The PDK used here is ASAP7 with modified .lib files: the timing, capacitance and power values were changed, while the .lef, .gds and wire RC files are unchanged. All results below are for the modified .lib, and differ from what the original PDK gives.

File: src/rtl/delta_sigma_decimator.sv
// ============================================================================
// Module      : delta_sigma_decimator
// Description : Third-order CIC (sinc^3) decimator for a 4-bit signed
//               delta-sigma modulator stream, with start-up suppression.
// Revision    : 1.0 - initial release
// ============================================================================
`default_nettype none

module delta_sigma_decimator #(
    parameter int DECIM = 16,
    parameter int OUT_W = 14
) (
    input  logic             clk,
    input  logic             reset,
    input  logic             in_valid,
    input  logic [3:0]       data_in,
    output logic [OUT_W-1:0] data_out,
    output logic             out_valid
);

    localparam int c_LOG2  = $clog2(DECIM);
    localparam int c_W     = 4 + 3 * c_LOG2;
    localparam int c_CNT_W = c_LOG2;
    localparam logic [c_CNT_W-1:0] c_LAST_PHASE = c_CNT_W'(DECIM - 1);

    logic [c_CNT_W-1:0] r_phase;
    logic [c_W-1:0]     r_int1;
    logic [c_W-1:0]     r_int2;
    logic [c_W-1:0]     r_int3;
    logic [c_W-1:0]     r_dec;
    logic               r_dec_valid;
    logic [c_W-1:0]     r_d1;
    logic [c_W-1:0]     r_d2;
    logic [c_W-1:0]     r_d3;
    logic [1:0]         r_warm;

    logic [c_W-1:0]     w_in_ext;
    logic [c_W-1:0]     w_int3_next;
    logic               w_last;
    logic [c_W-1:0]     w_c1;
    logic [c_W-1:0]     w_c2;
    logic [c_W-1:0]     w_c3;
    logic [OUT_W-1:0]   w_scaled;

    assign w_in_ext    = {{(c_W-4){data_in[3]}}, data_in};
    assign w_int3_next = r_int3 + r_int2;
    assign w_last      = (r_phase == c_LAST_PHASE);

    // Integrators run at the input rate; modulo-2^W wrap cancels in the combs.
    always_ff @(posedge clk or negedge reset) begin
        if (!reset) begin
            r_phase     <= '0;
            r_int1      <= '0;
            r_int2      <= '0;
            r_int3      <= '0;
            r_dec       <= '0;
            r_dec_valid <= 1'b0;
        end else begin
            r_dec_valid <= 1'b0;
            if (in_valid) begin
                r_int1  <= r_int1 + w_in_ext;
                r_int2  <= r_int2 + r_int1;
                r_int3  <= w_int3_next;
                r_phase <= w_last ? '0 : r_phase + 1'b1;
                if (w_last) begin
                    r_dec       <= w_int3_next;
                    r_dec_valid <= 1'b1;
                end
            end
        end
    end

    assign w_c1 = r_dec - r_d1;
    assign w_c2 = w_c1 - r_d2;
    assign w_c3 = w_c2 - r_d3;

    generate
        if (c_W >= OUT_W) begin : g_trunc
            assign w_scaled = OUT_W'(w_c3 >> (c_W - OUT_W));
        end else begin : g_extend
            assign w_scaled = OUT_W'(w_c3) << (OUT_W - c_W);
        end
    endgenerate

    // The first two decimated results only prime the comb delay line.
    always_ff @(posedge clk or negedge reset) begin
        if (!reset) begin
            r_d1      <= '0;
            r_d2      <= '0;
            r_d3      <= '0;
            r_warm    <= 2'd0;
            data_out  <= '0;
            out_valid <= 1'b0;
        end else begin
            out_valid <= 1'b0;
            if (r_dec_valid) begin
                r_d1 <= r_dec;
                r_d2 <= w_c1;
                r_d3 <= w_c2;
                if (r_warm == 2'd2) begin
                    data_out  <= w_scaled;
                    out_valid <= 1'b1;
                end else begin
                    r_warm <= r_warm + 2'd1;
                end
            end
        end
    end

endmodule

`default_nettype wire

File: config.mk
export PLATFORM = asap7
export DESIGN_NAME = delta_sigma_decimator
export DESIGN_NICKNAME = d
export VERILOG_FILES = /design/src/rtl/delta_sigma_decimator.sv
export SDC_FILE = /design/constraint.sdc
export NUM_CORES = 1
export LEC_CHECK = 0
export ABC_AREA = 1
export BC_NLDM_LIB_FILES = /design/modified/asap7sc7p5t_AO_RVT_FF_nldm_211120.lib /design/modified/asap7sc7p5t_INVBUF_RVT_FF_nldm_220122.lib /design/modified/asap7sc7p5t_OA_RVT_FF_nldm_211120.lib /design/modified/asap7sc7p5t_SIMPLE_RVT_FF_nldm_211120.lib /design/modified/asap7sc7p5t_SEQ_RVT_FF_nldm_220123.lib
export BUFFER_PORTS_ARGS = -buffer_cell BUFx3_ASAP7_75t_R
export CORE_ASPECT_RATIO = 0.9
export CORE_UTILIZATION = 40
export CORNER = BC
export DETAILED_ROUTE_END_ITERATION = 12
export GPL_ROUTABILITY_DRIVEN = 1
export PLACE_DENSITY = 0.54
export SYNTH_ARGS = -nofsm -noshare
export SYNTH_HDL_FRONTEND = slang
export SYNTH_SLANG_ARGS = --single-unit
File: constraint.sdc
# times in ps, capacitances in fF
create_clock -name clk -period 655 [get_ports clk]
set_input_delay 32.75 -clock clk [delete_from_list [all_inputs] [get_ports clk]]
set_output_delay 32.75 -clock clk [all_outputs]
set_load 0.5 [all_outputs]
File: asap7_excerpts/config.mk
# Some lines of asap7/config.mk
# The design's config.mk overrides what is set with ?=.
export DONT_USE_CELLS          = *x1p*_ASAP7* *xp*_ASAP7*
export DONT_USE_CELLS          += SDF* ICG*
export PLACE_DENSITY ?= 0.60
export MIN_ROUTING_LAYER       ?= M2
export MIN_CLK_ROUTING_LAYER   ?= M4
export MAX_ROUTING_LAYER       ?= M7
File: asap7_excerpts/tech.lef
# Some lines of asap7/lef/asap7_tech_1x_201209.lef
LAYER M1
  TYPE ROUTING ;
  DIRECTION VERTICAL ;
  PITCH 0.036 ;
  WIDTH 0.018 ;
END M1
LAYER M2
  TYPE ROUTING ;
  DIRECTION HORIZONTAL ;
  WIDTH 0.018 ;
  PITCH 0.045 0.036 ;
END M2
LAYER M3
  TYPE ROUTING ;
  DIRECTION VERTICAL ;
  PITCH 0.036 ;
  WIDTH 0.018 ;
END M3
LAYER M4
  TYPE ROUTING ;
  DIRECTION HORIZONTAL ;
  PITCH 0.048 ;
  WIDTH 0.024 ;
END M4
LAYER M5
  TYPE ROUTING ;
  DIRECTION VERTICAL ;
  PITCH 0.048 ;
  WIDTH 0.024 ;
END M5
LAYER M6
  TYPE ROUTING ;
  DIRECTION HORIZONTAL ;
  PITCH 0.064 ;
  WIDTH 0.032 ;
END M6
LAYER M7
  TYPE ROUTING ;
  DIRECTION VERTICAL ;
  PITCH 0.064 ;
  WIDTH 0.032 ;
  TYPE ROUTING ;
  DIRECTION VERTICAL ;
END M7
# Some lines of asap7/lef/asap7sc7p5t_28_R_1x_220121a.lef
SITE asap7sc7p5t
  CLASS CORE ;
  SIZE 0.054 BY 0.270 ;
END asap7sc7p5t
File: asap7_excerpts/setRC.tcl
# Some lines of asap7/setRC.tcl
# kohm/um and fF/um, for estimates until the routed wires are extracted.
set_layer_rc -layer M2 -resistance 4.62311E-02 -capacitance 1.84542E-01
set_layer_rc -layer M3 -resistance 3.63251E-02 -capacitance 1.53955E-01
set_layer_rc -layer M4 -resistance 2.03083E-02 -capacitance 1.89434E-01
set_layer_rc -layer M5 -resistance 1.93005E-02 -capacitance 1.71593E-01
set_layer_rc -layer M6 -resistance 1.18619E-02 -capacitance 1.76146E-01
set_layer_rc -layer M7 -resistance 1.25311E-02 -capacitance 1.47030E-01
set_wire_rc -signal -resistance 3.23151E-02 -capacitance 1.73323E-01
set_wire_rc -clock -resistance 5.13971E-02 -capacitance 1.44549E-01
File: asap7_excerpts/modified/cells.lib
/* Modified .lib (not the original ASAP7 values) */
/* An excerpt, not the whole library; the values are the modified ones that the flow read. Cells:
   for some kinds of gate, the type with the most total area after synthesis of the first run. Some
   cells of the worst setup path after synthesis of the first run are included. Delay tables are
   given for some arcs of that path, cut to the rows and columns near its slews and loads. Where
   several tables fit an arc's edges, the slowest sets its delay; tables that set no delay on this
   path are left out. The other tables are samples, cut to their first index points. Units and
   nominal conditions, the same in each file, are given once. Other cells, attributes and tables are
   omitted. */
/* /design/modified/asap7sc7p5t_AO_RVT_FF_nldm_211120.lib (modified) */
library (asap7sc7p5t_AO_RVT_FF_nldm_211120) {
  delay_model : table_lookup;
  capacitive_load_unit (1,ff);
  leakage_power_unit : "1pW";
  time_unit : "1ps";
  voltage_unit : "1V";
  input_threshold_pct_fall : 50;
  input_threshold_pct_rise : 50;
  nom_voltage : 0.77;
  output_threshold_pct_fall : 50;
  output_threshold_pct_rise : 50;
  slew_lower_threshold_pct_fall : 10;
  slew_lower_threshold_pct_rise : 10;
  slew_upper_threshold_pct_fall : 90;
  slew_upper_threshold_pct_rise : 90;
  lu_table_template (delay_template_7x7_x1) {
    variable_1 : input_net_transition;
    variable_2 : total_output_net_capacitance;
  }
  power_lut_template (power_template_7x7_x1) {
    variable_1 : input_transition_time;
    variable_2 : total_output_net_capacitance;
  }
  cell (AO21x1_ASAP7_75t_R) {
    area : 0.08748;
    leakage_power () {
      value : 39.3672;
    }
    pin (Y) {
      direction : output;
      function : "(A1 * A2) + (B)";
      max_capacitance : 46.08;
      internal_power () {
        related_pin : "B";
        when : "(!A1 * !A2)";
        rise_power (power_template_7x7_x1) {
          index_1 ("5, 10, 20");
          index_2 ("0.72, 1.44, 2.88");
          values ( \
            "0.186844, 0.195635, 0.203257", \
            "0.177873, 0.185106, 0.192996", \
            "0.17262, 0.179177, 0.187509" \
          );
        }
      }
    }
    pin (A1) {
      direction : input;
      capacitance : 0.620008;
    }
    pin (A2) {
      direction : input;
      capacitance : 0.634173;
    }
    pin (B) {
      direction : input;
      capacitance : 0.634463;
    }
  }
  cell (AOI21x1_ASAP7_75t_R) {
    area : 0.11664;
    pin (Y) {
      direction : output;
      function : "(!A1 * !B) + (!A2 * !B)";
      max_capacitance : 23.04;
      timing () {
        related_pin : "A2";
        timing_sense : negative_unate;
        timing_type : combinational;
        cell_rise (delay_template_7x7_x1) {
          index_1 ("10, 20, 40");
          index_2 ("1.44, 2.88");
          values ( \
            "7.46396, 10.0526", \
            "8.93557, 11.734", \
            "11.08, 14.3363" \
          );
        }
      }
    }
    pin (A1) {
      direction : input;
      capacitance : 1.23979;
    }
    pin (A2) {
      direction : input;
      capacitance : 1.08977;
    }
    pin (B) {
      direction : input;
      capacitance : 1.24162;
    }
  }
}
/* /design/modified/asap7sc7p5t_INVBUF_RVT_FF_nldm_220122.lib (modified) */
library (asap7sc7p5t_INVBUF_RVT_FF_nldm_211120) {
  lu_table_template (delay_template_7x7_x1) {
    variable_1 : input_net_transition;
    variable_2 : total_output_net_capacitance;
  }
  cell (BUFx2_ASAP7_75t_R) {
    area : 0.0729;
    leakage_power () {
      value : 71.3225;
    }
    pin (Y) {
      direction : output;
      function : "A";
      max_capacitance : 92.16;
      timing () {
        related_pin : "A";
        timing_sense : positive_unate;
        timing_type : combinational;
        cell_rise (delay_template_7x7_x1) {
          index_1 ("5, 10");
          index_2 ("1.44, 2.88, 5.76");
          values ( \
            "7.82813, 9.23894, 11.7406", \
            "8.76875, 10.176, 12.6792" \
          );
        }
      }
    }
    pin (A) {
      direction : input;
      capacitance : 0.438552;
    }
  }
  cell (INVx1_ASAP7_75t_R) {
    area : 0.04374;
    leakage_power () {
      value : 27.7238;
    }
    pin (Y) {
      direction : output;
      function : "!A";
      max_capacitance : 46.08;
      timing () {
        related_pin : "A";
        timing_sense : negative_unate;
        timing_type : combinational;
        cell_rise (delay_template_7x7_x1) {
          index_1 ("5, 10, 20, 40");
          index_2 ("0.72, 1.44, 2.88, 5.76, 11.52");
          values ( \
            "4.01549, 5.54232, 8.53211, 14.4291, 26.2166", \
            "5.15819, 6.84248, 9.8188, 15.7465, 27.5102", \
            "6.77535, 9.01259, 12.538, 18.4688, 30.1951", \
            "9.03443, 12.0012, 16.7237, 23.8747, 35.7869" \
          );
        }
      }
    }
    pin (A) {
      direction : input;
      capacitance : 0.676879;
    }
  }
}
/* /design/modified/asap7sc7p5t_OA_RVT_FF_nldm_211120.lib (modified) */
library (asap7sc7p5t_OA_RVT_FF_nldm_211120) {
  lu_table_template (delay_template_7x7_x1) {
    variable_1 : input_net_transition;
    variable_2 : total_output_net_capacitance;
  }
  cell (OA21x2_ASAP7_75t_R) {
    area : 0.10206;
    leakage_power () {
      value : 95.8983;
    }
    pin (Y) {
      direction : output;
      function : "(A1 * B) + (A2 * B)";
      max_capacitance : 92.16;
    }
    pin (A1) {
      direction : input;
      capacitance : 0.587439;
    }
    pin (A2) {
      direction : input;
      capacitance : 0.616065;
    }
    pin (B) {
      direction : input;
      capacitance : 0.604505;
    }
  }
  cell (OAI21x1_ASAP7_75t_R) {
    area : 0.11664;
    pin (Y) {
      direction : output;
      function : "(!A1 * !A2) + (!B)";
      max_capacitance : 46.08;
      timing () {
        related_pin : "A1";
        timing_sense : negative_unate;
        timing_type : combinational;
        cell_fall (delay_template_7x7_x1) {
          index_1 ("10, 20");
          index_2 ("1.44, 2.88, 5.76");
          values ( \
            "7.30095, 9.98856, 15.171", \
            "8.44535, 11.5084, 16.8702" \
          );
        }
      }
    }
    pin (A1) {
      direction : input;
      capacitance : 1.17725;
    }
    pin (A2) {
      direction : input;
      capacitance : 1.02497;
    }
    pin (B) {
      direction : input;
      capacitance : 1.30995;
    }
  }
}
/* /design/modified/asap7sc7p5t_SIMPLE_RVT_FF_nldm_211120.lib (modified) */
library (asap7sc7p5t_SIMPLE_RVT_FF_nldm_250407) {
  lu_table_template (delay_template_7x7) {
    variable_1 : input_net_transition;
    variable_2 : total_output_net_capacitance;
  }
  power_lut_template (power_template_7x7) {
    variable_1 : input_transition_time;
    variable_2 : total_output_net_capacitance;
  }
  cell (AND2x2_ASAP7_75t_R) {
    area : 0.08748;
    cell_leakage_power : 38.3836;
    leakage_power () {
      value : 38.3836;
    }
    pin (Y) {
      direction : output;
      function : "(A * B)";
      max_capacitance : 92.16;
      timing () {
        related_pin : "A";
        timing_sense : positive_unate;
        timing_type : combinational;
        cell_rise (delay_template_7x7) {
          index_1 ("5, 10");
          index_2 ("1.44, 2.88");
          values ( \
            "10.2619, 12.019", \
            "10.9468, 12.7023" \
          );
        }
      }
    }
    pin (A) {
      direction : input;
      capacitance : 0.559872;
    }
    pin (B) {
      direction : input;
      capacitance : 0.571241;
    }
  }
  cell (FAx1_ASAP7_75t_R) {
    area : 0.20412;
    cell_leakage_power : 100.347;
    leakage_power () {
      value : 100.347;
    }
    pin (CON) {
      direction : output;
      function : "(!A * !B) + (!A * !CI) + (!B * !CI)";
      max_capacitance : 46.08;
      timing () {
        related_pin : "CI";
        timing_sense : negative_unate;
        timing_type : combinational;
        when : "(A * !B)";
        cell_fall (delay_template_7x7) {
          index_1 ("40, 80");
          index_2 ("1.44, 2.88");
          values ( \
            "19.4413, 25.2888", \
            "24.5805, 32.2868" \
          );
        }
      }
    }
    pin (SN) {
      direction : output;
      function : "(A * B * !CI) + (A * !B * CI) + (!A * B * CI) + (!A * !B * !CI)";
      max_capacitance : 46.08;
    }
    pin (A) {
      direction : input;
      capacitance : 2.14544;
    }
    pin (B) {
      direction : input;
      capacitance : 2.35408;
    }
    pin (CI) {
      direction : input;
      capacitance : 1.73385;
    }
  }
  cell (NAND2x1_ASAP7_75t_R) {
    area : 0.08748;
    cell_leakage_power : 29.9393;
    leakage_power () {
      value : 29.9393;
    }
    pin (Y) {
      direction : output;
      function : "(!A) + (!B)";
      max_capacitance : 46.08;
    }
    pin (A) {
      direction : input;
      capacitance : 0.971082;
    }
    pin (B) {
      direction : input;
      capacitance : 0.972495;
    }
  }
  cell (NAND3x1_ASAP7_75t_R) {
    area : 0.16038;
    pin (Y) {
      direction : output;
      function : "(!A) + (!B) + (!C)";
      max_capacitance : 46.08;
      timing () {
        related_pin : "A";
        timing_sense : negative_unate;
        timing_type : combinational;
        cell_fall (delay_template_7x7) {
          index_1 ("5, 10");
          index_2 ("1.44, 2.88");
          values ( \
            "4.39604, 6.25797", \
            "5.28719, 7.16154" \
          );
        }
      }
    }
    pin (A) {
      direction : input;
      capacitance : 1.27861;
    }
    pin (B) {
      direction : input;
      capacitance : 1.24376;
    }
    pin (C) {
      direction : input;
      capacitance : 1.20007;
    }
  }
  cell (NOR2x1_ASAP7_75t_R) {
    area : 0.08748;
    cell_leakage_power : 38.992;
    leakage_power () {
      value : 38.992;
    }
    pin (Y) {
      direction : output;
      function : "(!A * !B)";
      max_capacitance : 46.08;
      timing () {
        related_pin : "A";
        timing_sense : negative_unate;
        timing_type : combinational;
        cell_fall (delay_template_7x7) {
          index_1 ("5, 10, 20, 40");
          index_2 ("1.44, 2.88");
          values ( \
            "6.7382, 9.38969", \
            "7.91298, 10.5803", \
            "10.0507, 13.0006", \
            "12.9881, 16.8219" \
          );
        }
      }
      internal_power () {
        related_pin : "B";
        rise_power (power_template_7x7) {
          index_1 ("5, 10, 20");
          index_2 ("0.72, 1.44, 2.88");
          values ( \
            "0.938271, 0.959954, 0.977394", \
            "0.914163, 0.932145, 0.955843", \
            "0.909903, 0.919027, 0.93414" \
          );
        }
      }
    }
    pin (A) {
      direction : input;
      capacitance : 0.958707;
    }
    pin (B) {
      direction : input;
      capacitance : 0.971687;
    }
  }
  cell (OR2x2_ASAP7_75t_R) {
    area : 0.08748;
    cell_leakage_power : 69.4194;
    leakage_power () {
      value : 69.4194;
    }
    pin (Y) {
      direction : output;
      function : "(A) + (B)";
      max_capacitance : 92.16;
      timing () {
        related_pin : "A";
        timing_sense : positive_unate;
        timing_type : combinational;
        cell_rise (delay_template_7x7) {
          index_1 ("5, 10, 20");
          index_2 ("1.44, 2.88, 5.76");
          values ( \
            "13.141, 15.3079, 19.1278", \
            "14.5768, 16.7381, 20.5651", \
            "17.283, 19.4442, 23.2611" \
          );
        }
      }
    }
    pin (A) {
      direction : input;
      capacitance : 0.568378;
    }
    pin (B) {
      direction : input;
      capacitance : 0.566322;
    }
  }
  cell (TIEHIx1_ASAP7_75t_R) {
    area : 0.04374;
    cell_leakage_power : 0.415126;
    leakage_power () {
      value : 0.415126;
    }
    pin (H) {
      direction : output;
      function : "1";
    }
  }
  cell (XOR2x2_ASAP7_75t_R) {
    area : 0.16038;
    cell_leakage_power : 97.7864;
    leakage_power () {
      value : 97.7864;
    }
    pin (Y) {
      direction : output;
      function : "(A * !B) + (!A * B)";
      max_capacitance : 92.16;
      timing () {
        related_pin : "B";
        timing_sense : positive_unate;
        timing_type : combinational;
        when : "!A";
        cell_fall (delay_template_7x7) {
          index_1 ("20, 40");
          index_2 ("1.44, 2.88");
          values ( \
            "13.8217, 15.4172", \
            "16.2533, 17.885" \
          );
        }
      }
    }
    pin (A) {
      direction : input;
      capacitance : 1.11533;
    }
    pin (B) {
      direction : input;
      capacitance : 1.21155;
    }
  }
}
/* /design/modified/asap7sc7p5t_SEQ_RVT_FF_nldm_220123.lib (modified) */
library (asap7sc7p5t_SEQ_RVT_FF_nldm_220123) {
  lu_table_template (delay_template_7x7) {
    variable_1 : input_net_transition;
    variable_2 : total_output_net_capacitance;
  }
  power_lut_template (passive_power_template_7x1) {
    variable_1 : input_transition_time;
  }
  cell (DFFASRHQNx1_ASAP7_75t_R) {
    area : 0.37908;
    leakage_power () {
      value : 163.977;
    }
    pin (QN) {
      direction : output;
      function : "IQN";
      max_capacitance : 46.08;
      timing () {
        related_pin : "CLK";
        timing_sense : non_unate;
        timing_type : rising_edge;
        cell_fall (delay_template_7x7) {
          index_1 ("5, 10, 20");
          index_2 ("2.88, 5.76, 11.52");
          values ( \
            "46.289, 55.826, 71.2064", \
            "47.8116, 57.3457, 72.7255", \
            "50.5881, 60.1227, 75.4999" \
          );
        }
      }
    }
    pin (CLK) {
      direction : input;
      capacitance : 0.483026;
      internal_power () {
        when : "(!D * !RESETN * !SETN * !QN)";
        rise_power (passive_power_template_7x1) {
          index_1 ("5, 10, 20");
          values ( \
            "0.3345, 0.32966, 0.324972" \
          );
        }
      }
    }
    pin (D) {
      direction : input;
      capacitance : 0.598492;
    }
    pin (RESETN) {
      direction : input;
      capacitance : 0.770793;
    }
    pin (SETN) {
      direction : input;
      capacitance : 1.11788;
    }
    ff (IQN,IQNN) {
      clear : "!SETN";
      clocked_on : "CLK";
      next_state : "!D";
      preset : "!RESETN";
    }
  }
}
Results with the modified .lib:
# --- Yosys cells after proc, flatten, opt, wreduce, memory -nomap -nowiden ---
# Cells that the tools add are included.
classes:
  n_reduce_logical: 3
  n_eq_ne: 2
  n_bitwise: 1
  mux: 5
  addsub: 8
ops:
  columns: ["operator", "count"]
  rows:
  - ["16-bit adder", 3]
  - ["16-bit subtractor", 3]
  - ["2-bit AND reduction", 3]
  - ["4-bit by 1-bit adder with 4-bit output, second input constant", 1]
  - ["4-bit == test, second input constant", 1]
  - ["1-bit 2-to-1 mux", 4]
  - ["4-bit 2-to-1 mux", 1]
  - ["2-bit by 1-bit adder with 2-bit output, second input constant", 1]
  - ["2-bit == test, second input constant", 1]
  - ["1-bit NOT", 1]
word_totals:
  input_bits: 7
  reg_bits: 134
  wordCells: 31
  out_inout_bits: 15

# --- Depth between registers and ports, before layout ---
# Gate-level depths: netlist of the first run.
logic_depth:
  depth_word: 3
  mapped_depth: 27
  ltp_nobuf: 27

# --- Worst setup path after synthesis of the first run ---
# No wires, ideal clock.
synth_path:
  path_type: "reg-to-reg"
  startpoint: "register r_dec[0]"
  endpoint: "register data_out[13]"
  path_stages_with_launch: 27
  setup_ps: 14.4
  slack_ps: 273.2
  arrival_time_ps: 367.4
  synth_period_minus_slack_ps: 381.8
  n_path_buf: 0
  required_time_ps: 640.6
  path_cell_list: "DFFASRHQNx1 -> NAND2x1 -> INVx1 -> FAx1 -> INVx1 -> FAx1 -> FAx1 -> FAx1 -> INVx1 -> OAI21x1 -> NAND2x1 -> AOI21x1 -> NAND2x2 -> NAND2x2 -> NAND2x1 -> NAND2x1 -> NAND3x2 -> AO22x1 -> FAx1 -> XOR2x2 -> INVx1 -> NOR2x1 -> AOI21x1 -> NAND2x1 -> NAND2x1 -> NAND3x1 -> NAND2x2"
synth_between:
  elab_chain_len: 3
synth_lines:
  columns: ["element", "line_no", "rtl"]
  rows:
  - ["start: declaration", "30", "logic [c_W-1:0] r_dec;"]
  - ["start signal: assignment", "66", "r_dec <= w_int3_next;"]
  - ["16-bit subtractor", "73", "assign w_c1 = r_dec - r_d1;"]
  - ["net w_c1[1]", "40", "logic [c_W-1:0] w_c1;"]
  - ["16-bit subtractor", "74", "assign w_c2 = w_c1 - r_d2;"]
  - ["net w_c2[14]", "41", "logic [c_W-1:0] w_c2;"]
  - ["16-bit subtractor", "75", "assign w_c3 = w_c2 - r_d3;"]
  - ["end signal: assignment", "101", "data_out <= w_scaled;"]
  - ["end: declaration", "17", "output logic [OUT_W-1:0] data_out,"]
# The timed path passes the listed nets, and every way through them passes these cells.
# A chain may end at the register's enable or synchronous reset.

# --- Worst setup path in the final report of the first run ---
# Same ends and word-level chain as after synthesis.

# --- Cells and area after synthesis of the first run, for the excerpt's cell types ---
synth_cells_by_type:
  columns: ["lib_cell", "count", "area_um2"]
  rows:
  - ["DFFASRHQNx1", 134, 50.797]
  - ["NOR2x1", 153, 13.384]
  - ["AO21x1", 139, 12.160]
  - ["NAND2x1", 132, 11.547]
  - ["XOR2x2", 62, 9.944]
  - ["INVx1", 165, 7.217]
  - ["AOI21x1", 61, 7.115]
  - ["NAND3x1", 42, 6.736]
  - ["BUFx2", 57, 4.155]
  - ["FAx1", 20, 4.082]
  - ["OA21x2", 27, 2.756]
  - ["AND2x2", 25, 2.187]
  - ["OAI21x1", 14, 1.633]
  - ["OR2x2", 6, 0.525]
  - ["TIEHIx1", 1, 0.044]
  - ["other types (20)", 128, 18.458]
  - ["total", 1166, 152.740]

# --- Worst setup path after synthesis of the first run, arc by arc ---
# No wires, ideal clock.
synth_path_start:
  path_type: "reg-to-reg"
  launch_clock_arrival_ps: 0.0
synth_arcs:
  columns: ["lib_cell", "arc", "edge_in_out", "input_slew_ps", "load_fF", "arc_delay_ps", "out_arrival_ps"]
  rows:
  - ["DFFASRHQNx1", "CLK to QN", "rise to fall", 0.0, 3.97, 48.4, 48.4]
  - ["NAND2x1", "A to Y", "fall to rise", 31.7, 1.65, 11.7, 60.1]
  - ["INVx1", "A to Y", "rise to fall", 13.1, 1.73, 7.3, 67.4]
  - ["FAx1", "CI to CON", "fall to rise", 9.1, 2.18, 18.7, 86.0]
  - ["FAx1", "CON to SN", "rise to fall", 36.4, 0.68, 10.9, 96.9]
  - ["INVx1", "A to Y", "fall to rise", 20.9, 3.32, 13.7, 110.5]
  - ["FAx1", "B to CON", "rise to fall", 18.7, 1.73, 16.9, 127.5]
  - ["FAx1", "CI to CON", "fall to rise", 22.7, 3.33, 27.2, 154.6]
  - ["FAx1", "CI to CON", "rise to fall", 45.0, 1.88, 22.0, 176.6]
  - ["INVx1", "A to Y", "fall to rise", 28.9, 1.18, 9.4, 186.0]
  - ["OAI21x1", "A1 to Y", "rise to fall", 11.3, 2.06, 8.6, 194.6]
  - ["NAND2x1", "B to Y", "fall to rise", 13.2, 1.09, 6.2, 200.8]
  - ["[... 4 more ...]", null, null, null, null, null, null]
  - ["NAND2x1", "A to Y", "rise to fall", 8.2, 2.60, 6.5, 231.9]
  - ["NAND3x2", "A to Y", "fall to rise", 9.5, 6.09, 10.0, 241.9]
  - ["AO22x1", "B1 to Y", "rise to rise", 18.5, 1.73, 14.5, 256.4]
  - ["FAx1", "CI to SN", "rise to fall", 10.4, 2.81, 44.9, 301.4]
  - ["XOR2x2", "B to Y", "fall to fall", 38.1, 1.92, 16.6, 317.9]
  - ["INVx1", "A to Y", "fall to rise", 6.5, 3.07, 9.3, 327.2]
  - ["NOR2x1", "A to Y", "rise to fall", 15.6, 2.37, 10.9, 338.2]
  - ["AOI21x1", "A2 to Y", "fall to rise", 13.5, 2.21, 9.4, 347.6]
  - ["NAND2x1", "A to Y", "rise to fall", 13.3, 0.97, 4.8, 352.4]
  - ["NAND2x1", "B to Y", "fall to rise", 6.2, 1.27, 5.2, 357.6]
  - ["NAND3x1", "A to Y", "rise to fall", 8.1, 2.00, 5.7, 363.3]
  - ["NAND2x2", "B to Y", "fall to rise", 9.0, 0.60, 4.1, 367.4]
synth_capture:
  arrival_time_ps: 367.4
  required_time_ps: 640.6
  slack_ps: 273.2

Results with the modified .lib:
==> flow_summary.ini, run 1 <==
[synthesis]
ys_warn_count = 1
synth_area_leaders = DFFASRHQNx1 (33%), NOR2x1 (8.8%), AO21x1 (8.0%)
yosysTopAreaCell = DFFASRHQNx1
avgSynthCellArea_sq_um = 0.131
yosysMostFrequentCell = INVx1
syn_inst = 1166
syn_area_sq_um = 153
synth_common_cells = INVx1 (165), NOR2x1 (153), AO21x1 (139), DFFASRHQNx1 (134), NAND2x1 (132)
ys.flop_type = DFFASRHQNx1
yosysSeqAreaShare = 0.333
async_flop_share = 1.00
synth_cell_types = 35
ys_ff_latch = 134
post-synth-top-area-fraction = 0.333

[worst_hold_path]
hp-class = input port to async pin

[drt]
ant_nets = 0
routed_wl_microns = 2340
drt-initial-drc-count = 191
firstDrtPassIters = 4
wl_per_cell_microns = 1.63
wl_m4_microns = 105
drcViolationCount = 0
vias_per_cell = 6.29
m2_length_microns = 1070
vias = 9001
wl_m3_microns = 1130

[worst_setup_path]
slowest_delay_ps = 51
crit_path_end_kind = register
crit_top_cell = NAND2x1
crit_slowest_cell = DFFASRHQNx1
critical_path_required_ps = 675
cp.arrival_ps = 426
reg2reg_slack_ps = 249
startpoint_type = register
path_max_fanout = 4
critical_path_class = register to register

[floorplanning]
die_h_microns = 20.5
rows = 68
initial_core_util = 0.405
die_w_microns = 22.6
io_pins = 22
die_area_sq_um = 464
coreArea_sq_um = 377

[sta]
min_period_ps = 406
slew_headroom = 0.403
finalSetupViolations = 0
max_freq_ghz = 2.46
finalHoldViolCount = 0
rsz0062_at_grt = false
finalSetupTns_ps = 0
post-route-period-util = 0.620
worst_pin_slew_ps = 191
fin_worst_skew_ps = 3.59
drv_slew = 0

[cts]
clk_pin_slew_ps = 7
cts_resized = 0
cts-root-buf = BUFx4
cts.sinks = 134
cts_setup_buffers = 0
cts_made_buffers = 17
htreeDepth = 4
insertion_delay_ps = 36
cts_buffer_depth = 2
cts_tree = done
postCtsHoldBufs = 0

[grt]
grt_first_pass_wirelength_microns = 4010
grt_pass1_vias = 8435
grt_max_degree = 75
gr-total-overflow = 0
grt_usage = 0.0655

[placed_design]
numPortBuffers = 21
gp_congestion = 0.534
hpwl_microns = 1720

[finish]
drive_gt1_frac = 0.207
nNetsFinal = 1309
area_growth_pct = 7.74
diodes = 0

[run_status]
status = complete, no violations

[flow_run]
cap_violations = 0
-- cell type report --
type / instances / area (sq um)
clock buffers: 20 / 3.72
clock inverters: 11 / 0.933
fillers: 2003 / 212
inverters: 178 / 8.00
multi-input cells: 794 / 89.3
flip-flops and latches: 134 / 50.8
well taps: 136 / 3.97
tie cells: 134 / 5.86
repair buffers: 23 / 2.01
-- cells by family after synthesis --
group                    Yosys count  synth area share
other                              1          0.000286
adder cells (fa/ha/maj)           23            0.0293
flip-flops                       134             0.333
buffers and inverters            237            0.0827
AND/OR/NAND/NOR                  414             0.280
XOR/XNOR                          95            0.0998
AO/OA/AOI/OAI                    262             0.175
-- critical path, delay by kind of cell (launching register included) --
| kind | cells | cell delay [ps] |
|---|---|---|
| xor+xnor | 1 | 18 |
| buf+inv | 4 | 41 |
| compound gates | 4 | 40 |
| flops | 1 | 51 |
| simple gates | 12 | 87 |
| fa+ha+maj | 5 | 148 |
-- metal layers --
metal / global-route usage / up-vias / part of all wire
M7: 0 / - / 0
M6: 0 / 0 / 0
M5: 0.0127 / 0 / 0.014
M4: 0.0185 / 29 / 0.045
M3: 0.124 / 190 / 0.48
M2: 0.166 / 5111 / 0.46
M1: - / 3671 / -
-- path summary, 6_finish.rpt --
kind                                  from      endpoint  cells past startpoint
worst max register to register    r_dec[0]  data_out[13]                     26
max in group asynchronous            reset     r_int3[5]                      2
worst max-delay path              r_dec[0]  data_out[13]                     26
worst min register to register    r_d1[15]      r_d1[15]                      1
worst min-delay path                 reset    r_int2[14]                      1
min in group clk                data_in[0]     r_int1[0]                      3
-- cell usage in the layout, fill, tap and decap left out, drive strengths merged, types with 3 or more instances in the layout --
master,Yosys,final
AO21,139,139
NOR2,164,164
XNOR2,32,32
BUF,59,43
INV,178,189
AO22,4,4
OAI21,14,14
MAJ,3,3
DFFASRHQN,134,134
AND3,12,12
TIEHI,1,134
OAI22,5,5
XOR2,63,63
AOI21,61,61
NAND2,157,157
OA21,27,27
AND2,25,25
FA,20,20
AOI22,6,6
OR2,6,6
NAND3,49,49
-- metrics by stage --
| step | cells | hold WS (ps) | setup WS, ps | cell area (sq um) | util |
|---|---|---|---|---|---|
| after global placement | 1399 | 36.9 | 254 | 160 | 0.424 |
| after detailed placement | 1399 | 37.2 | 250 | 160 | 0.424 |
| after floorplan | 1299 | 16.0 | 273 | 159 | - |
| final | 1430 | 4.13 | 249 | 165 | 0.437 |
| after global routing | 1430 | 4.77 | 227 | 165 | 0.437 |
| after CTS | 1430 | 5.20 | 247 | 165 | 0.437 |
-- flip-flops by register name, summed over array words and instances (netlist names), 4 cells and up --
register,flops
r_int2,16
r_d2,16
r_d3,16
r_d1,16
r_int3,16
data_out,14
r_int1,16
r_phase,4
r_dec,16
Power of run 1 is left out: the tool's default activity adds up to more than one toggle a clock period on the data nets, which glitch-free logic cannot reach.
==> inputs of run 2 (changes only) <==
Settings changed: ABC_AREA 1 to 0.
Clock period 655 ps to 380 ps, I/O delays scaled along.
Results with the modified .lib:
==> run 2 against run 1 <==
The run now ends with setup timing unresolved. Register-to-register slack got worse by 300 ps. First-iteration DRC count fell by 30%. Die area fell by 7.5%. Setup slack got worse by 300 ps. Routed wire length fell by 13%. Synthesized cell count fell by 18%. Design area fell by 2.7%. Clock skew fell by 0.89 ps. Critical endpoint is now data_out[12].
==> flow_summary.ini, run 2 <==
[synthesis]
synth_cell_types = 43
avgSynthCellArea_sq_um = 0.146
synthAdderAreaFrac = 0.0872
yosysMostFrequentCell = DFFASRHQNx1
post-synth-top-area-fraction = 0.362
ys_ff_latch = 134
syn_area_sq_um = 140
synth_compound_area_frac = 0.170
synth_area_leaders = DFFASRHQNx1 (36%), XNOR2x2 (11%), OA21x2 (6.6%)
synth-simple-area-share = 0.153
yosys.area_share.xor_xnor = 0.160
ys.flop_type = DFFASRHQNx1
yosysTopAreaCell = DFFASRHQNx1
yosysSeqAreaShare = 0.362
synth_common_cells = DFFASRHQNx1 (134), XNOR2x2 (98), OA21x2 (90), INVx1 (88), AND2x2 (74)
synth_comb_area_leader = compound AO/OA/AOI/OAI gates
ys_warn_count = 1
async_flop_share = 1.00
syn_inst = 961

[finish]
drive_gt1_frac = 0.479
area_growth_pct = 14.2
diodes = 0
final_cells = 1298
mostFrequentLayoutCells = DFFASRHQNx1 (134), TIEHIx1 (134), XNOR2x2 (98), BUFx3 (98), OA21x2 (90)
nNetsFinal = 1183
final_core_util = 0.464

[sta]
fin_worst_skew_ps = 2.70
setup_ws_ps = -52.0
post-route-period-util = 1.14
slew_headroom = 0.367
hold_ws_ps = 2.13
rsz0062_at_grt = true
min_period_ps = 432
max_freq_ghz = 2.31
worst_pin_slew_ps = 203
drv_slew = 0
finalSetupViolations = 9
finalHoldViolCount = 0

[worst_setup_path]
critical_path_class = register to register
critical_path_required_ps = 399
crit_start = r_d1[0]
crit_path_end_kind = register
crit_top_cell = FAx1
crit_slowest_cell = DFFASRHQNx1
slowest_delay_ps = 41
cp.arrival_ps = 451
path_max_fanout = 5
startpoint_type = register
timing.rr.start = r_d1[0]

[run_status]
violations = setup timing
status = complete, but fails checks

[cts]
htreeDepth = 4
clk_pin_slew_ps = 10
insertion_delay_ps = 34
cts.sinks = 134
cts_buffer_depth = 2
cts_made_buffers = 17
cts-root-buf = BUFx4
cts_tree = done

[floorplanning]
die_w_microns = 21.7
initial_core_util = 0.406
die_h_microns = 19.8
die_area_sq_um = 429
coreArea_sq_um = 345
rows = 65
io_pins = 22

[grt]
grt.m4_usage = 0.0150
top_usage_layer = M2
grt_usage = 0.0609
grt_pass1_vias = 7721
grt_max_degree = 79
m3_usage = 0.128
gr-total-overflow = 0
grt_use_m2 = 0.139
grt_first_pass_wirelength_microns = 3500

[worst_hold_path]
hp-class = input port to async pin

[placed_design]
place_inst = 1252
hpwl_microns = 1470
gp_congestion = 0.530
numPortBuffers = 21

[drt]
routed_wl_microns = 2040
wl_per_cell_microns = 1.57
vias = 8351
ant_nets = 0
wl_m3_microns = 1040
firstDrtPassIters = 3
drt-initial-drc-count = 134
drcViolationCount = 0
vias_per_cell = 6.43
wl_m4_microns = 76
m2_length_microns = 894

[flow_run]
cap_violations = 0
==> run 2: path summary, 6_finish.rpt <==
check	endpoint	cells after the start	slack, ps
min in group clk	r_int1[2]	4	4
min reg2reg	r_d3[1]	1	37
max reg2reg	data_out[12]	26	-52
max in group asynchronous	r_d2[9]	6	277
max	data_out[12]	26	-52
min	r_warm[1]	5	2
==> run 2: cell type report <==
cell class | instances | area [sq um]
fill | 1784 | 185
multi-input combinational | 667 | 80.6
sequential | 134 | 50.8
timing repair buffer | 111 | 10.3
tie | 134 | 5.86
inverter | 91 | 4.08
tap | 130 | 3.79
clock buffer | 18 | 3.51
clock inverter | 13 | 1.20
==> run 2: cell families after synthesis <==
logic type / after synthesis
other: 1
buffers and inverters: 159
AND/OR/NAND/NOR: 233
XOR/XNOR: 140
flip-flops: 134
adder cells (fa/ha/maj): 82
AO/OA/AOI/OAI: 212
==> run 2: metrics by stage <==
stage / worst slack, ps / area [sq um] / setup TNS [ps]
after CTS: -51.3 / 160 / -222
after global routing: -66.9 / 160 / -383
after global placement: -51.5 / 153 / -203
after detailed placement: -53.6 / 153 / -216
final: -52.0 / 160 / -254
after floorplan: -115 / 146 / -515
==> run 2: critical path, delay by kind of cell (launching register included) <==
| family | cells | cell delay (ps) |
|---|---|---|
| flip-flops | 1 | 41 |
| XOR/XNOR | 1 | 13 |
| AO/OA/AOI/OAI | 11 | 182 |
| buffers and inverters | 5 | 43 |
| AND/OR/NAND/NOR | 3 | 28 |
| adder cells (fa/ha/maj) | 6 | 107 |
==> run 2: what timing repair did <==
action                                 CTS  global route
cloned                                   0             0
endpoints found under the hold margin   37             0
setup endpoints to repair                8            12
hold buffers                             5             0
pin swaps                               12            18
gates resized for setup                 10             5
setup buffers                            6             6
==> run 2: routing by layer <==
layer	part of all wire	up-vias
M4	0.037	21
M5	0.014	0
M6	0	0
M7	0	-
M3	0.51	145
M2	0.44	4799
M1	-	3386
Power of run 2 is left out for the same reason.
==> inputs of run 3 (changes only) <==
Settings changed: CORE_UTILIZATION 40 to 28, GPL_ROUTABILITY_DRIVEN 1 to unset, PLACE_DENSITY 0.54 to 0.53.
Results with the modified .lib:
==> run 3 against run 2 <==
The flow finishes with violations (hold timing, setup timing). Final cell count rose by 1.4%. Sequential share of layout area fell by 0.27 points. Count of clock-buffer cells in the layout rose by 4. Critical path type unchanged. Critical endpoint unchanged.
==> flow_summary.ini, run 3 (synthesized netlist as in run 2, its figures left out) <==
[sta]
finalSetupViolations = 7
hold_ws_ps = -0.441
post-route-period-util = 1.13
setup_ws_ps = -51.2
slew_headroom = 0.492
max_freq_ghz = 2.32
min_period_ps = 431
worst_pin_slew_ps = 163
finalHoldViolCount = 1
drv_slew = 0
fin_worst_skew_ps = 2.64
rsz0062_at_grt = true

[drt]
drt-initial-drc-count = 164
firstDrtPassIters = 3
ant_nets = 0
wl_per_cell_microns = 1.60
drcViolationCount = 0
vias_per_cell = 6.40
routed_wl_microns = 2110
vias = 8418

[worst_setup_path]
crit_slowest_cell = DFFASRHQNx1
crit_top_cell = FAx1
path_max_fanout = 5
critical_path_class = register to register
critical_path_required_ps = 398
startpoint_type = register
slowest_delay_ps = 39
crit_path_end_kind = register
cp.arrival_ps = 449

[finish]
drive_gt1_frac = 0.473
finalInstanceArea_sq_um = 161
final_cells = 1316
diodes = 0
nNetsFinal = 1174
area_growth_pct = 15.2
final_core_util = 0.326
mostFrequentLayoutCells = DFFASRHQNx1 (134), TIEHIx1 (134), XNOR2x2 (98)
fillers = 2251

[grt]
grt_pass1_vias = 7819
grt_max_degree = 71
grt_usage = 0.0460
gr-total-overflow = 0
grt_first_pass_wirelength_microns = 3610

[floorplanning]
rows = 78
initial_core_util = 0.283
die_area_sq_um = 594
coreArea_sq_um = 496
die_h_microns = 23.2
io_pins = 22
die_w_microns = 25.6

[run_status]
violations = hold timing, setup timing
status = complete, but fails checks

[placed_design]
numPortBuffers = 21
hpwl_microns = 1540
dpl_cell_area_sq_um = 153
place_inst = 1271
dp_slack_ps = -54.6
gp_congestion = 0.533

[worst_hold_path]
hp-class = input port to async pin

[cts]
cts_buffer_depth = 2
cts-root-buf = BUFx8
clk_pin_slew_ps = 6
htreeDepth = 4
insertion_delay_ps = 33
cts.sinks = 134
cts_made_buffers = 17
cts_tree = done

[flow_run]
cap_violations = 0
==> run 3: changes by cell type in the layout (fill, tap and decap cells not counted), sizes merged <==
cell  delta
BUF      -5
INV      -3
==> run 3: stage by stage <==
stage	TNS (ps)	hold slack, ps
global placement	-196	29.6
floorplan	-515	2.27
finish	-192	-0.441
CTS	-199	0.997
global route	-308	3.30
detailed placement	-219	29.9
==> run 3: repair_timing <==
action,in CTS,in global routing
hold endpoints to repair,30,3
resized for setup,5,2
gates cloned,0,0
setup buffers,6,4
hold buffers,2,1
pin swaps,12,7
endpoints found under the setup margin,8,12
==> run 3: critical path, delay by kind of cell, from the launching register on <==
family	cells	cell delay, ps
flip-flops	1	39
AO/OA/AOI/OAI	11	183
adder cells (fa/ha/maj)	6	107
AND/OR/NAND/NOR	3	28
XOR/XNOR	1	13
buffers and inverters	5	43
==> run 3: path summary, 6_finish.rpt <==
path                            depth (start not counted)           end  slack [ps]  startpoint
worst max-delay path                                   26  data_out[12]         -51     r_d1[0]
worst min-delay path                                    3   data_out[0]        -0.4       reset
worst max register to register                         26  data_out[12]         -51     r_d1[0]
worst min register to register                          1       r_d3[1]          37     r_d3[1]
max in group asynchronous                               4    r_int2[11]         297       reset
min in group clk                                        4     r_int1[1]           5  data_in[1]
==> run 3: per-layer routing <==
metal / share of wire / GRT usage / vias up / routed length, microns
M1: - / - / 3372 / -
M2: 0.47 / 0.115 / 4855 / 993
M3: 0.47 / 0.0860 / 171 / 989
M4: 0.053 / 0.0171 / 20 / 111
M5: 0.0085 / 0.00780 / 0 / 18
M6: 0 / 0 / 0 / 0
M7: 0 / 0 / - / 0
==> run 3: cell type report <==
class                   instances  area [sq um]  area share
clock buffers                  22          5.99      0.0371
well taps                     156          4.55      0.0282
flip-flops and latches        134          50.8       0.315
inverters                      91          4.08      0.0253
clock inverters                10         0.846     0.00524
multi-input cells             667          80.3       0.497
repair buffers                102          9.05      0.0561
tie cells                     134          5.86      0.0363
Power of run 3 is left out for the same reason.
